--- config.mk ---
export PLATFORM = ihp-sg13g2
export DESIGN_NAME = pipe_adder_flat
export DESIGN_NICKNAME = d
export VERILOG_FILES = /design/src/rtl/adder_pkg.sv /design/src/rtl/pipe_adder_if.sv /design/src/rtl/pipe_adder_cla_seg.sv /design/src/rtl/pipe_adder.sv /design/src/flat_wrapper.sv
export SDC_FILE = /design/constraint.sdc
export NUM_CORES = 1
export LEC_CHECK = 0
export CAP_MARGIN = 5
export CORE_MARGIN = 30
export CORE_UTILIZATION = 46
export CTS_CLUSTER_DIAMETER = 120
export DETAILED_ROUTE_END_ITERATION = 7
export DONT_BUFFER_PORTS = 1
export PLACE_DENSITY = 0.65
export SETUP_SLACK_MARGIN = 0.1
export SYNTH_ARGS = -nofsm -noshare
export SYNTH_HDL_FRONTEND = slang
export SYNTH_HIERARCHICAL = 1
export SYNTH_SLANG_ARGS = --single-unit
--- constraint.sdc ---
create_clock -name clk -period 1.6 [get_ports clk]
set_input_delay 0.32 -clock clk [delete_from_list [all_inputs] [get_ports clk]]
set_output_delay 0.32 -clock clk [all_outputs]
set_load 0.1 [all_outputs]
--- src/rtl/adder_pkg.sv ---
// Shared definitions for the pipelined CLA adder family: the op encoding and
// the stage-count derivation used to size the pipeline.
package adder_pkg;

    typedef enum logic {
        OP_ADD = 1'b0,
        OP_SUB = 1'b1
    } op_e;

    // Number of pipeline stages for a given operand width and segment width.
    function automatic int nseg(input int width, input int seg);
        return width / seg;
    endfunction

    // Segment width of the original fixed 8-bit CLA adders.
    localparam int CLA8_SEG = 8;

endpackage

--- src/rtl/pipe_adder_if.sv ---
// Operand/result handshake bundle for pipe_adder. The adder is the slave; the
// producer/consumer side is the master.
interface pipe_adder_if #(
    parameter int WIDTH = 32
) ();

    logic             in_valid;
    logic             in_ready;
    logic [WIDTH-1:0] a;
    logic [WIDTH-1:0] b;
    logic             cin;
    logic             op_sub;

    logic             out_valid;
    logic             out_ready;
    logic [WIDTH-1:0] f;
    logic             cout;
    logic             ovf;

    modport master (
        output in_valid, a, b, cin, op_sub, out_ready,
        input  in_ready, out_valid, f, cout, ovf
    );

    modport slave (
        input  in_valid, a, b, cin, op_sub, out_ready,
        output in_ready, out_valid, f, cout, ovf
    );

endinterface

--- src/rtl/pipe_adder_cla_seg.sv ---
// Combinational SEG-bit carry-lookahead segment. c_msb is the carry into the
// top bit of the segment, which the final stage needs for signed overflow.
module cla_seg #(
    parameter int SEG = 8
) (
    output logic [SEG-1:0] s,
    output logic           co,
    output logic           c_msb,
    input  logic [SEG-1:0] x,
    input  logic [SEG-1:0] y,
    input  logic           ci
);

    logic [SEG-1:0] g;
    logic [SEG-1:0] p;
    logic [SEG:0]   c;
    logic           acc;
    logic           run_p;

    assign g = x & y;
    assign p = x ^ y;

    // Every carry is a flat OR of generate terms gated by the propagate run
    // above them, so no carry depends on another carry.
    always_comb begin
        c     = '0;
        acc   = 1'b0;
        run_p = 1'b0;
        c[0]  = ci;
        for (int i = 0; i < SEG; i++) begin
            acc   = g[i];
            run_p = p[i];
            for (int j = i - 1; j >= 0; j--) begin
                acc   = acc | (run_p & g[j]);
                run_p = run_p & p[j];
            end
            c[i+1] = acc | (run_p & ci);
        end
    end

    assign s     = p ^ c[SEG-1:0];
    assign co    = c[SEG];
    assign c_msb = c[SEG-1];

endmodule

--- src/rtl/pipe_adder.sv ---
// Pipelined WIDTH-bit adder/subtractor: one SEG-bit CLA per stage, carry
// registered between stages, operands skewed in and result deskewed out.
module pipe_adder
    import adder_pkg::*;
#(
    parameter int WIDTH = 32,
    parameter int SEG   = 8
) (
    input logic          clk,
    input logic          rst,
    pipe_adder_if.slave  bus
);

    localparam int NSEG = nseg(WIDTH, SEG);
    localparam int LAST = NSEG - 1;

    logic             stall;
    logic             advance;
    logic             accept;
    logic             last_valid;
    logic [WIDTH-1:0] b_eff;
    logic             cin_eff;

    // Subtraction is A + ~B + ~cin, so borrow-in maps to an inverted carry-in.
    assign b_eff   = (op_e'(bus.op_sub) == OP_SUB) ? ~bus.b   : bus.b;
    assign cin_eff = (op_e'(bus.op_sub) == OP_SUB) ? ~bus.cin : bus.cin;

    assign stall        = last_valid && !bus.out_ready;
    assign advance      = !stall;
    assign bus.in_ready = !stall && !rst;
    assign accept       = bus.in_valid && bus.in_ready;

    genvar gi;
    generate
        for (gi = 0; gi < NSEG; gi++) begin : g_stage
            logic [SEG-1:0]          x;
            logic [SEG-1:0]          y;
            logic [SEG-1:0]          s;
            logic                    ci;
            logic                    co;
            logic                    c_msb;
            logic                    valid_in;
            logic                    valid_reg;
            logic                    carry_reg;
            logic [(gi+1)*SEG-1:0]   res_in;
            logic [(gi+1)*SEG-1:0]   res_reg;

            if (gi == 0) begin : g_head
                assign x        = bus.a[SEG-1:0];
                assign y        = b_eff[SEG-1:0];
                assign ci       = cin_eff;
                assign valid_in = accept;
                assign res_in   = s;
            end else begin : g_body
                assign x        = g_stage[gi-1].g_skew.skew_a_reg[SEG-1:0];
                assign y        = g_stage[gi-1].g_skew.skew_b_reg[SEG-1:0];
                assign ci       = g_stage[gi-1].carry_reg;
                assign valid_in = g_stage[gi-1].valid_reg;
                // Deskew: finished lower segments ride along under the new one.
                assign res_in   = {s, g_stage[gi-1].res_reg};
            end

            // Operand segments not yet consumed; stage gi keeps segments gi+1.. up.
            if (gi < LAST) begin : g_skew
                localparam int SW = WIDTH - (gi + 1) * SEG;
                logic [SW-1:0] skew_a_in;
                logic [SW-1:0] skew_b_in;
                logic [SW-1:0] skew_a_reg;
                logic [SW-1:0] skew_b_reg;

                if (gi == 0) begin : g_src_in
                    assign skew_a_in = bus.a[WIDTH-1:SEG];
                    assign skew_b_in = b_eff[WIDTH-1:SEG];
                end else begin : g_src_prev
                    assign skew_a_in = g_stage[gi-1].g_skew.skew_a_reg[SW+SEG-1:SEG];
                    assign skew_b_in = g_stage[gi-1].g_skew.skew_b_reg[SW+SEG-1:SEG];
                end

                always_ff @(posedge clk) begin
                    if (advance) begin
                        skew_a_reg <= skew_a_in;
                        skew_b_reg <= skew_b_in;
                    end
                end
            end

            cla_seg #(
                .SEG (SEG)
            ) u_cla (
                .s     (s),
                .co    (co),
                .c_msb (c_msb),
                .x     (x),
                .y     (y),
                .ci    (ci)
            );

            always_ff @(posedge clk) begin
                if (rst) begin
                    valid_reg <= 1'b0;
                    carry_reg <= 1'b0;
                    res_reg   <= '0;
                end else if (advance) begin
                    valid_reg <= valid_in;
                    carry_reg <= co;
                    res_reg   <= res_in;
                end
            end

            if (gi == LAST) begin : g_tail
                logic ovf_reg;
                always_ff @(posedge clk) begin
                    if (rst) begin
                        ovf_reg <= 1'b0;
                    end else if (advance) begin
                        ovf_reg <= c_msb ^ co;
                    end
                end
            end else begin : g_mid
                logic unused_c_msb;
                assign unused_c_msb = c_msb;
            end
        end
    endgenerate

    assign last_valid = g_stage[LAST].valid_reg;

    // Outputs are forced quiet while reset is held, not just after the edge.
    assign bus.out_valid = last_valid && !rst;
    assign bus.f         = rst ? '0 : g_stage[LAST].res_reg;
    assign bus.cout      = g_stage[LAST].carry_reg && !rst;
    assign bus.ovf       = g_stage[LAST].g_tail.ovf_reg && !rst;

endmodule

--- src/flat_wrapper.sv ---
// flat-port wrapper written by rule: the top's interface ports become plain ports
module pipe_adder_flat import adder_pkg::*;
#(
    parameter int WIDTH = 32,
    parameter int SEG   = 8
)
  (clk, rst, bus_in_valid, bus_a, bus_b, bus_cin, bus_op_sub, bus_out_ready, bus_in_ready, bus_out_valid, bus_f, bus_cout, bus_ovf);
  pipe_adder_if #(.WIDTH(WIDTH)) bus_i ();
  input logic clk;
  input logic rst;
  input wire logic [$bits(bus_i.in_valid)-1:0] bus_in_valid;
  input wire logic [$bits(bus_i.a)-1:0] bus_a;
  input wire logic [$bits(bus_i.b)-1:0] bus_b;
  input wire logic [$bits(bus_i.cin)-1:0] bus_cin;
  input wire logic [$bits(bus_i.op_sub)-1:0] bus_op_sub;
  input wire logic [$bits(bus_i.out_ready)-1:0] bus_out_ready;
  output wire logic [$bits(bus_i.in_ready)-1:0] bus_in_ready;
  output wire logic [$bits(bus_i.out_valid)-1:0] bus_out_valid;
  output wire logic [$bits(bus_i.f)-1:0] bus_f;
  output wire logic [$bits(bus_i.cout)-1:0] bus_cout;
  output wire logic [$bits(bus_i.ovf)-1:0] bus_ovf;
  assign bus_i.in_valid = bus_in_valid;
  assign bus_i.a = bus_a;
  assign bus_i.b = bus_b;
  assign bus_i.cin = bus_cin;
  assign bus_i.op_sub = bus_op_sub;
  assign bus_i.out_ready = bus_out_ready;
  assign bus_in_ready = bus_i.in_ready;
  assign bus_out_valid = bus_i.out_valid;
  assign bus_f = bus_i.f;
  assign bus_cout = bus_i.cout;
  assign bus_ovf = bus_i.ovf;
  pipe_adder #(.WIDTH(WIDTH), .SEG(SEG)) u_core (.clk(clk), .rst(rst), .bus(bus_i));
endmodule
==> results of run 1 <==
## critical path: stages (launching register included)
cell             delay [ps]
sg13g2_dfrbpq_1         240
sg13g2_a21oi_1           90
sg13g2_nor3_1           120
sg13g2_o21ai_1          130
sg13g2_a22oi_1          210
sg13g2_a21oi_1          120
sg13g2_nor2_1           120
sg13g2_xnor2_1          120
sg13g2_a21oi_1           80
## cells in the mapped netlist
master           number
sg13g2_a21o_1         8
sg13g2_a21oi_1       39
sg13g2_a21oi_2       70
sg13g2_a221oi_1       4
sg13g2_a22oi_1        8
sg13g2_buf_1          6
sg13g2_buf_16        16
sg13g2_buf_2         12
sg13g2_buf_4          8
sg13g2_buf_8         10
sg13g2_dfrbpq_1     185
sg13g2_inv_1         22
sg13g2_mux2_1        72
sg13g2_nand2_1      156
sg13g2_nand2_2       70
sg13g2_nand2b_1       5
sg13g2_nor2_1        21
sg13g2_nor2_2         4
sg13g2_nor2b_1       35
sg13g2_nor2b_2        1
sg13g2_nor3_1        12
sg13g2_o21ai_1       61
sg13g2_tiehi          1
sg13g2_xnor2_1       69
sg13g2_xor2_1        29
## path summary, 6_finish.rpt
check / cells after the start / from / end
worst max-delay path: 8 / u_core/g_stage[2].g_skew.skew_b_reg[0] / u_core/g_stage[3].g_tail.ovf_reg
worst min-delay path: 1 / rst / u_core/g_stage[3].res_reg[3]
worst max register to register: 8 / u_core/g_stage[2].g_skew.skew_b_reg[0] / u_core/g_stage[3].g_tail.ovf_reg
worst min register to register: 2 / u_core/g_stage[0].g_skew.skew_b_reg[15] / u_core/g_stage[0].g_skew.skew_b_reg[15]
## metrics by stage
step / cell area [um2] / std cells
CTS: 20350 / 1205
global route: 20490 / 1216
floorplan: 19280 / 1108
global placement: 18800 / 1148
detailed placement: 18810 / 1149
finish: 20490 / 1216
## final cells by class
class                   count  share of cell area
clock buffers              49             0.07341
clock inverters             7            0.001860
inverters                  22            0.005844
multi-input cells         664              0.3649
flip-flops and latches    185              0.4423
tie cells                 185             0.06553
repair buffers            104             0.04613
## repair_timing
item                                    in CTS  in global routing
setup buffers                                0                  6
endpoints found under the setup margin       0                  2
hold buffers                                 0                  5
hold endpoints to repair                     0                  5
## metal layers
metal   vias to the layer above  track usage
Metal1                     3603            -
Metal2                     2662       0.1216
Metal3                       26       0.1012
Metal4                        0            0
Metal5                        -            0
## power breakdown
part           internal (mW)  total, mW  switching (mW)
Sequential              6.79       7.03           0.237
Clock                   2.98       4.41            1.43
Combinational          0.536       1.23           0.694
Total                   10.3       12.7            2.36
## cells by family after synthesis
group           count (synthesis)
mux                            72
simple gates                  304
buf+inv                        74
other cells                     1
xor+xnor                       98
compound gates                190
flops                         185
==> impl_metrics.prom, run 1 <==
# TYPE chip_impl_metric gauge
chip_impl_metric{name="fin_nets",unit=""} 1281
chip_impl_metric{name="power.ir.vdd_worst",unit="uV"} 9042
chip_impl_metric{name="synth.lib_cells_used.distinct",unit=""} 25
chip_impl_metric{name="max_reg_flops",unit=""} 80
chip_impl_metric{name="nWellTaps",unit=""} 0
chip_impl_metric{name="muxShareOfSynthArea",unit=""} 0.07301
chip_impl_metric{name="route.detailed.vias_per_inst",unit=""} 5.174
chip_impl_metric{name="routed_wl",unit="um"} 27140
chip_impl_info{name="post-synth-top-area-cell",value="sg13g2_dfrbpq_1"} 1
chip_impl_metric{name="synthSimpleGateAreaFrac",unit=""} 0.1439
chip_impl_metric{name="first_global_vias",unit=""} 6766
chip_impl_metric{name="ctsResizeCount",unit=""} 0
chip_impl_metric{name="fin_worst_skew",unit="ps"} 16.26
chip_impl_metric{name="powerDensity",unit="nW/um2"} 617.9
chip_impl_metric{name="cellLeakagePower",unit="nW"} 1247
chip_impl_metric{name="htreeDepth",unit=""} 5
chip_impl_metric{name="maxClockFrequency",unit="MHz"} 741.1
chip_impl_metric{name="critPathMaxFanout",unit=""} 6
chip_impl_metric{name="multi_input_area",unit="um2"} 7477
chip_impl_metric{name="area_growth_syn_to_layout",unit="%"} 14.51
chip_impl_metric{name="std_cell_rows",unit=""} 52
chip_impl_info{name="critPathKind",value="register to register"} 1
chip_impl_metric{name="global_route.overflow_total",unit=""} 0
chip_impl_metric{name="place.detailed.hpwl",unit="um"} 20570
chip_impl_metric{name="max_cap_viol_count",unit=""} 0
chip_impl_info{name="min-delay-path-class",value="input pin to register"} 1
chip_impl_metric{name="metal3WireLength",unit="um"} 13530
chip_impl_metric{name="drt-wirelength-per-cell",unit="um"} 22.32
chip_impl_metric{name="detailedRoute.firstPassIterationCount",unit=""} 4
chip_impl_metric{name="ys_warn_count",unit=""} 8
chip_impl_metric{name="yosysSeqAreaShare",unit=""} 0.5065
chip_impl_info{name="clk_root_buffer_cell",value="sg13g2_buf_8"} 1
chip_impl_metric{name="setup_total_negative_slack",unit="ps"} 0
chip_impl_info{name="rsz0062_at_grt",value="no"} 1
chip_impl_metric{name="clock_sink_count",unit=""} 185
chip_impl_metric{name="finalCoreUtilization",unit=""} 0.5297
chip_impl_metric{name="setup-violations-final",unit=""} 0
chip_impl_metric{name="groute.usage.overall",unit=""} 0.05528
chip_impl_metric{name="postSynthCellCount",unit=""} 924
chip_impl_metric{name="arrival",unit="ps"} 1600
chip_impl_metric{name="post_synthesis_compound_gate_area_fraction",unit=""} 0.1213
chip_impl_metric{name="cts_buffers",unit=""} 49
chip_impl_metric{name="timing.max_slew.rel_slack",unit=""} 0.8893
chip_impl_metric{name="worst_skew_pair.late_latency",unit="ps"} 380
chip_impl_metric{name="syn_area",unit="um2"} 17890
chip_impl_metric{name="syn-mean-instance-area",unit="um2"} 19.37
chip_impl_metric{name="floorplan.initialDensity",unit=""} 0.4626
chip_impl_metric{name="floorplan_die_area",unit="um2"} 66170
chip_impl_metric{name="synth.ff_latch_count",unit=""} 185
chip_impl_info{name="timing.critical_path.to_type",value="register"} 1
chip_impl_metric{name="fp.dieW",unit="um"} 257.2
chip_impl_metric{name="clockBufferDepth",unit=""} 3
chip_impl_metric{name="final_weighted_congestion_of_routability_driven_global_placement",unit=""} 0.5115
chip_impl_metric{name="route.metal4.wl",unit="um"} 117
chip_impl_info{name="layout_common_cells",value="sg13g2_dfrbpq_1 (185), sg13g2_tiehi (185), sg13g2_nand2_1 (156)"} 1
chip_impl_metric{name="port_buffers",unit=""} 0
chip_impl_metric{name="antenna_violating_nets_post_route",unit=""} 0
chip_impl_metric{name="crit_required",unit="ps"} 1850
chip_impl_metric{name="synth_xor_xnor_area_share",unit=""} 0.07950
chip_impl_info{name="run_status",value="finished with violations"} 1
chip_impl_metric{name="hold-worst-slack",unit="ps"} 38.25
chip_impl_metric{name="timing.final.hold_violations",unit=""} 0
chip_impl_metric{name="fp.dieH",unit="um"} 257.2
chip_impl_metric{name="fanout_violations",unit=""} 1
chip_impl_info{name="topRoutingLayerUsed",value="Metal4"} 1
chip_impl_metric{name="final.period_utilization",unit=""} 0.8434
chip_impl_metric{name="layout_setup_ws",unit="ps"} 250.6
chip_impl_metric{name="report.final.slew_viol_count",unit=""} 0
chip_impl_metric{name="n_antenna_cell",unit=""} 0
chip_impl_metric{name="fill_cells",unit=""} 2192
chip_impl_metric{name="grt_start_max_net_pins",unit=""} 126
chip_impl_metric{name="design_power_total",unit="mW"} 12.66
chip_impl_metric{name="number_of_antenna_violations_at_the_first_check_in_global_routing",unit=""} 0
chip_impl_metric{name="synth_top_area_frac",unit=""} 0.5065
chip_impl_info{name="synth.top_cells.by_area",value="sg13g2_dfrbpq_1 (51%), sg13g2_mux2_1 (7.3%), sg13g2_nand2_1 (6.3%)"} 1
chip_impl_metric{name="routedLengthmetal2",unit="um"} 13490
chip_impl_metric{name="drt_iter0_markers",unit=""} 284
chip_impl_metric{name="final_layout_size_suffix_gt1_frac",unit=""} 0.2039
chip_impl_info{name="cts_tree",value="done"} 1
chip_impl_metric{name="final_period_minus_worst_setup_slack",unit="ps"} 1349
chip_impl_metric{name="design.core.area",unit="um2"} 38680
chip_impl_metric{name="reg2reg_setup_slack",unit="ps"} 250
chip_impl_metric{name="ios",unit=""} 106
chip_impl_info{name="violations",value="fanout limit"} 1
chip_impl_metric{name="worst_slew_pin_slew",unit="ps"} 277.6
chip_impl_metric{name="dr_total_vias",unit=""} 6291
chip_impl_metric{name="sequential_cell_area",unit="um2"} 9063
chip_impl_info{name="cp-start-kind",value="register"} 1
chip_impl_info{name="synth_comb_area_leader",value="simple AND/OR/NAND/NOR gates"} 1
chip_impl_metric{name="clk_transition_reported_paths",unit="ps"} 30
chip_impl_metric{name="grt_first_pass_wirelength",unit="um"} 42650
chip_impl_metric{name="remaining_drc_errors",unit=""} 0
chip_impl_metric{name="detailedPlace.worstSlack",unit="ps"} 20.70
Power figures use the tool's default switching activity.
==> run 2, diff against run 1 <==
==> constraint.sdc (replaced) <==
create_clock -name clk -period 1.1 [get_ports clk]
set_input_delay 0.22 -clock clk [delete_from_list [all_inputs] [get_ports clk]]
set_output_delay 0.22 -clock clk [all_outputs]
set_load 0.1 [all_outputs]
==> impl_metrics.prom, run 2 (synthesis results as in run 1) <==
# TYPE chip_impl_metric gauge
chip_impl_info{name="worst_path_most_repeated_cell",value="sg13g2_buf_8"} 1
chip_impl_metric{name="final_weighted_congestion_of_routability_driven_global_placement",unit=""} 0.5151
chip_impl_metric{name="detailedPlace.worstSlack",unit="ps"} -205.2
chip_impl_metric{name="layout_setup_ws",unit="ps"} -139.8
chip_impl_info{name="timing.critical_path.to_type",value="register"} 1
chip_impl_metric{name="cellLeakagePower",unit="nW"} 1107
chip_impl_info{name="cells_along_the_critical_path",value="nor2b_2, buf_8, buf_2, buf_8, buf_8, buf_8, buf_16, buf_16, buf_16, buf_8, nand2_1, a21oi_1"} 1
chip_impl_metric{name="n_antenna_cell",unit=""} 0
chip_impl_metric{name="maxClockFrequency",unit="MHz"} 806.6
chip_impl_metric{name="fp.dieW",unit="um"} 257.2
chip_impl_metric{name="std_cell_rows",unit=""} 52
chip_impl_metric{name="fin_nets",unit=""} 1492
chip_impl_metric{name="antenna_violating_nets_post_route",unit=""} 0
chip_impl_metric{name="design.core.area",unit="um2"} 38680
chip_impl_metric{name="final.period_utilization",unit=""} 1.127
chip_impl_metric{name="timing.critical_path.buf_inv",unit=""} 9
chip_impl_metric{name="drt-wirelength-per-cell",unit="um"} 21.35
chip_impl_info{name="violations",value="hold timing, fanout limit, setup timing"} 1
chip_impl_info{name="critPathSlowestCell",value="sg13g2_dfrbpq_2"} 1
chip_impl_metric{name="port_buffers",unit=""} 0
chip_impl_metric{name="first_global_vias",unit=""} 7805
chip_impl_info{name="critPathKind",value="register to register"} 1
chip_impl_metric{name="grt_first_pass_wirelength",unit="um"} 48590
chip_impl_metric{name="global_route.overflow_total",unit=""} 0
chip_impl_metric{name="power.ir.vdd_worst",unit="uV"} 28610
chip_impl_metric{name="powerDensity",unit="nW/um2"} 787.5
chip_impl_metric{name="ios",unit=""} 106
chip_impl_metric{name="htreeDepth",unit=""} 5
chip_impl_metric{name="routed_wl",unit="um"} 30550
chip_impl_metric{name="final_layout_size_suffix_gt1_frac",unit=""} 0.2963
chip_impl_metric{name="setup-violations-final",unit=""} 114
chip_impl_metric{name="groute.usage.overall",unit=""} 0.06233
chip_impl_info{name="cp-start-kind",value="register"} 1
chip_impl_metric{name="final_cell_count_no_fill",unit=""} 1431
chip_impl_metric{name="cts_buffers",unit=""} 49
chip_impl_metric{name="place.detailed.hpwl",unit="um"} 21840
chip_impl_metric{name="holdBufCountCts",unit=""} 50
chip_impl_metric{name="max_cap_viol_count",unit=""} 0
chip_impl_metric{name="crit_required",unit="ps"} 1340
chip_impl_info{name="rsz0062_at_grt",value="yes"} 1
chip_impl_info{name="min-delay-path-class",value="input pin to register"} 1
chip_impl_info{name="layout_common_cells",value="sg13g2_tiehi (185), sg13g2_buf_1 (157), sg13g2_nand2_1 (141)"} 1
chip_impl_info{name="cts_tree",value="done"} 1
chip_impl_metric{name="clockBufferDepth",unit=""} 3
chip_impl_info{name="final_common_cell",value="sg13g2_tiehi"} 1
chip_impl_metric{name="clk_transition_reported_paths",unit="ps"} 30
chip_impl_metric{name="cell_count_post_placement",unit=""} 1237
chip_impl_metric{name="floorplan_die_area",unit="um2"} 66170
chip_impl_metric{name="timing.final.hold_violations",unit=""} 88
chip_impl_info{name="run_status",value="finished with violations"} 1
chip_impl_metric{name="number_of_antenna_violations_at_the_first_check_in_global_routing",unit=""} 0
chip_impl_metric{name="dr_total_vias",unit=""} 7093
chip_impl_metric{name="nWellTaps",unit=""} 0
chip_impl_metric{name="fp.dieH",unit="um"} 257.2
chip_impl_metric{name="route.detailed.vias_per_inst",unit=""} 4.957
chip_impl_metric{name="drt_iter0_markers",unit=""} 213
chip_impl_metric{name="fill_cells",unit=""} 1884
chip_impl_metric{name="clock_sink_count",unit=""} 185
chip_impl_metric{name="floorplan.initialDensity",unit=""} 0.4626
chip_impl_metric{name="timing.max_slew.rel_slack",unit=""} 0.9189
chip_impl_info{name="path_delay_family",value="buffers and inverters"} 1
chip_impl_metric{name="report.final.slew_viol_count",unit=""} 0
chip_impl_metric{name="cp_slowest_stage_delay",unit="ps"} 180
chip_impl_info{name="clk_root_buffer_cell",value="sg13g2_buf_8"} 1
chip_impl_metric{name="worst_skew_pair.late_latency",unit="ps"} 370
chip_impl_metric{name="grt_start_max_net_pins",unit=""} 126
chip_impl_metric{name="max_reg_flops",unit=""} 80
chip_impl_metric{name="detailedRoute.firstPassIterationCount",unit=""} 4
chip_impl_metric{name="remaining_drc_errors",unit=""} 0
chip_impl_metric{name="fanout_violations",unit=""} 1
chip_impl_metric{name="arrival",unit="ps"} 1480
chip_impl_metric{name="hold-worst-slack",unit="ps"} -49.00
chip_impl_metric{name="final_period_minus_worst_setup_slack",unit="ps"} 1240
chip_impl_metric{name="area_growth_syn_to_layout",unit="%"} 36.66
chip_impl_metric{name="fin_worst_skew",unit="ps"} 7.093
chip_impl_metric{name="critPathMaxFanout",unit=""} 8
chip_impl_metric{name="worst_slew_pin_slew",unit="ps"} 203.5
==> run 2: cell count changes in the layout (fill, tap and decap cells not counted), sizes merged <==
cell | previous run | this run
buf | 148 | 318
dlygate4sd3 | 5 | 50
==> run 2: power by group <==
group | switching, mW | internal (mW)
registers | 0.319 | 9.92
clock network | 2.12 | 4.37
logic | 1.22 | 1.31
total | 3.65 | 15.6
==> run 2: final cells by class <==
class | count | area, um2 | area share
inverter | 22 | 119.8 | 0.004897
clock buffer | 53 | 1533 | 0.06270
clock inverter | 7 | 38.10 | 0.001558
timing repair buffer | 315 | 4507 | 0.1843
multi-input combinational | 664 | 7762 | 0.3174
tie | 185 | 1343 | 0.05491
sequential | 185 | 9150 | 0.3742
==> run 2: metal layers <==
layer,vias up,routed length (um),GRT usage
Metal2,3029,15970,0.1442
Metal5,-,0,0
Metal4,0,249,0.0006550
Metal3,35,14340,0.1080
Metal1,4029,-,-
==> run 2: worst paths after layout <==
path,startpoint,end,slack [ps],cells after the start
worst min register to register,u_core/g_stage[0].g_skew.skew_b_reg[21],u_core/g_stage[0].g_skew.skew_b_reg[21],280,2
worst max register to register,u_core/g_stage[3].valid_reg,u_core/g_stage[1].res_reg[15],-140,12
worst max-delay path,u_core/g_stage[3].valid_reg,u_core/g_stage[1].res_reg[15],-140,12
worst min-delay path,rst,u_core/g_stage[3].res_reg[11],-50,1
==> run 2: stage by stage <==
step	utilization	hold slack [ps]	setup TNS [ps]	power [mW]	instance area, um2
detailed placement	0.5201	275.9	-2490	12.39	20120
finish	0.6321	-49.00	-8758	19.26	24450
CTS	0.6182	2.378	-4932	19.30	23920
global placement	0.5199	272.3	-1566	12.33	20110
global route	0.6321	-3.842	-16740	19.97	24450
floorplan	-	262.1	-1462	11.93	19620
==> run 2: repair_timing <==
item,4_1_cts,5_1_grt
endpoints found under the hold margin,49,44
gates resized for setup,122,56
pin swaps,31,21
setup buffers,69,15
endpoints found under the setup margin,134,208
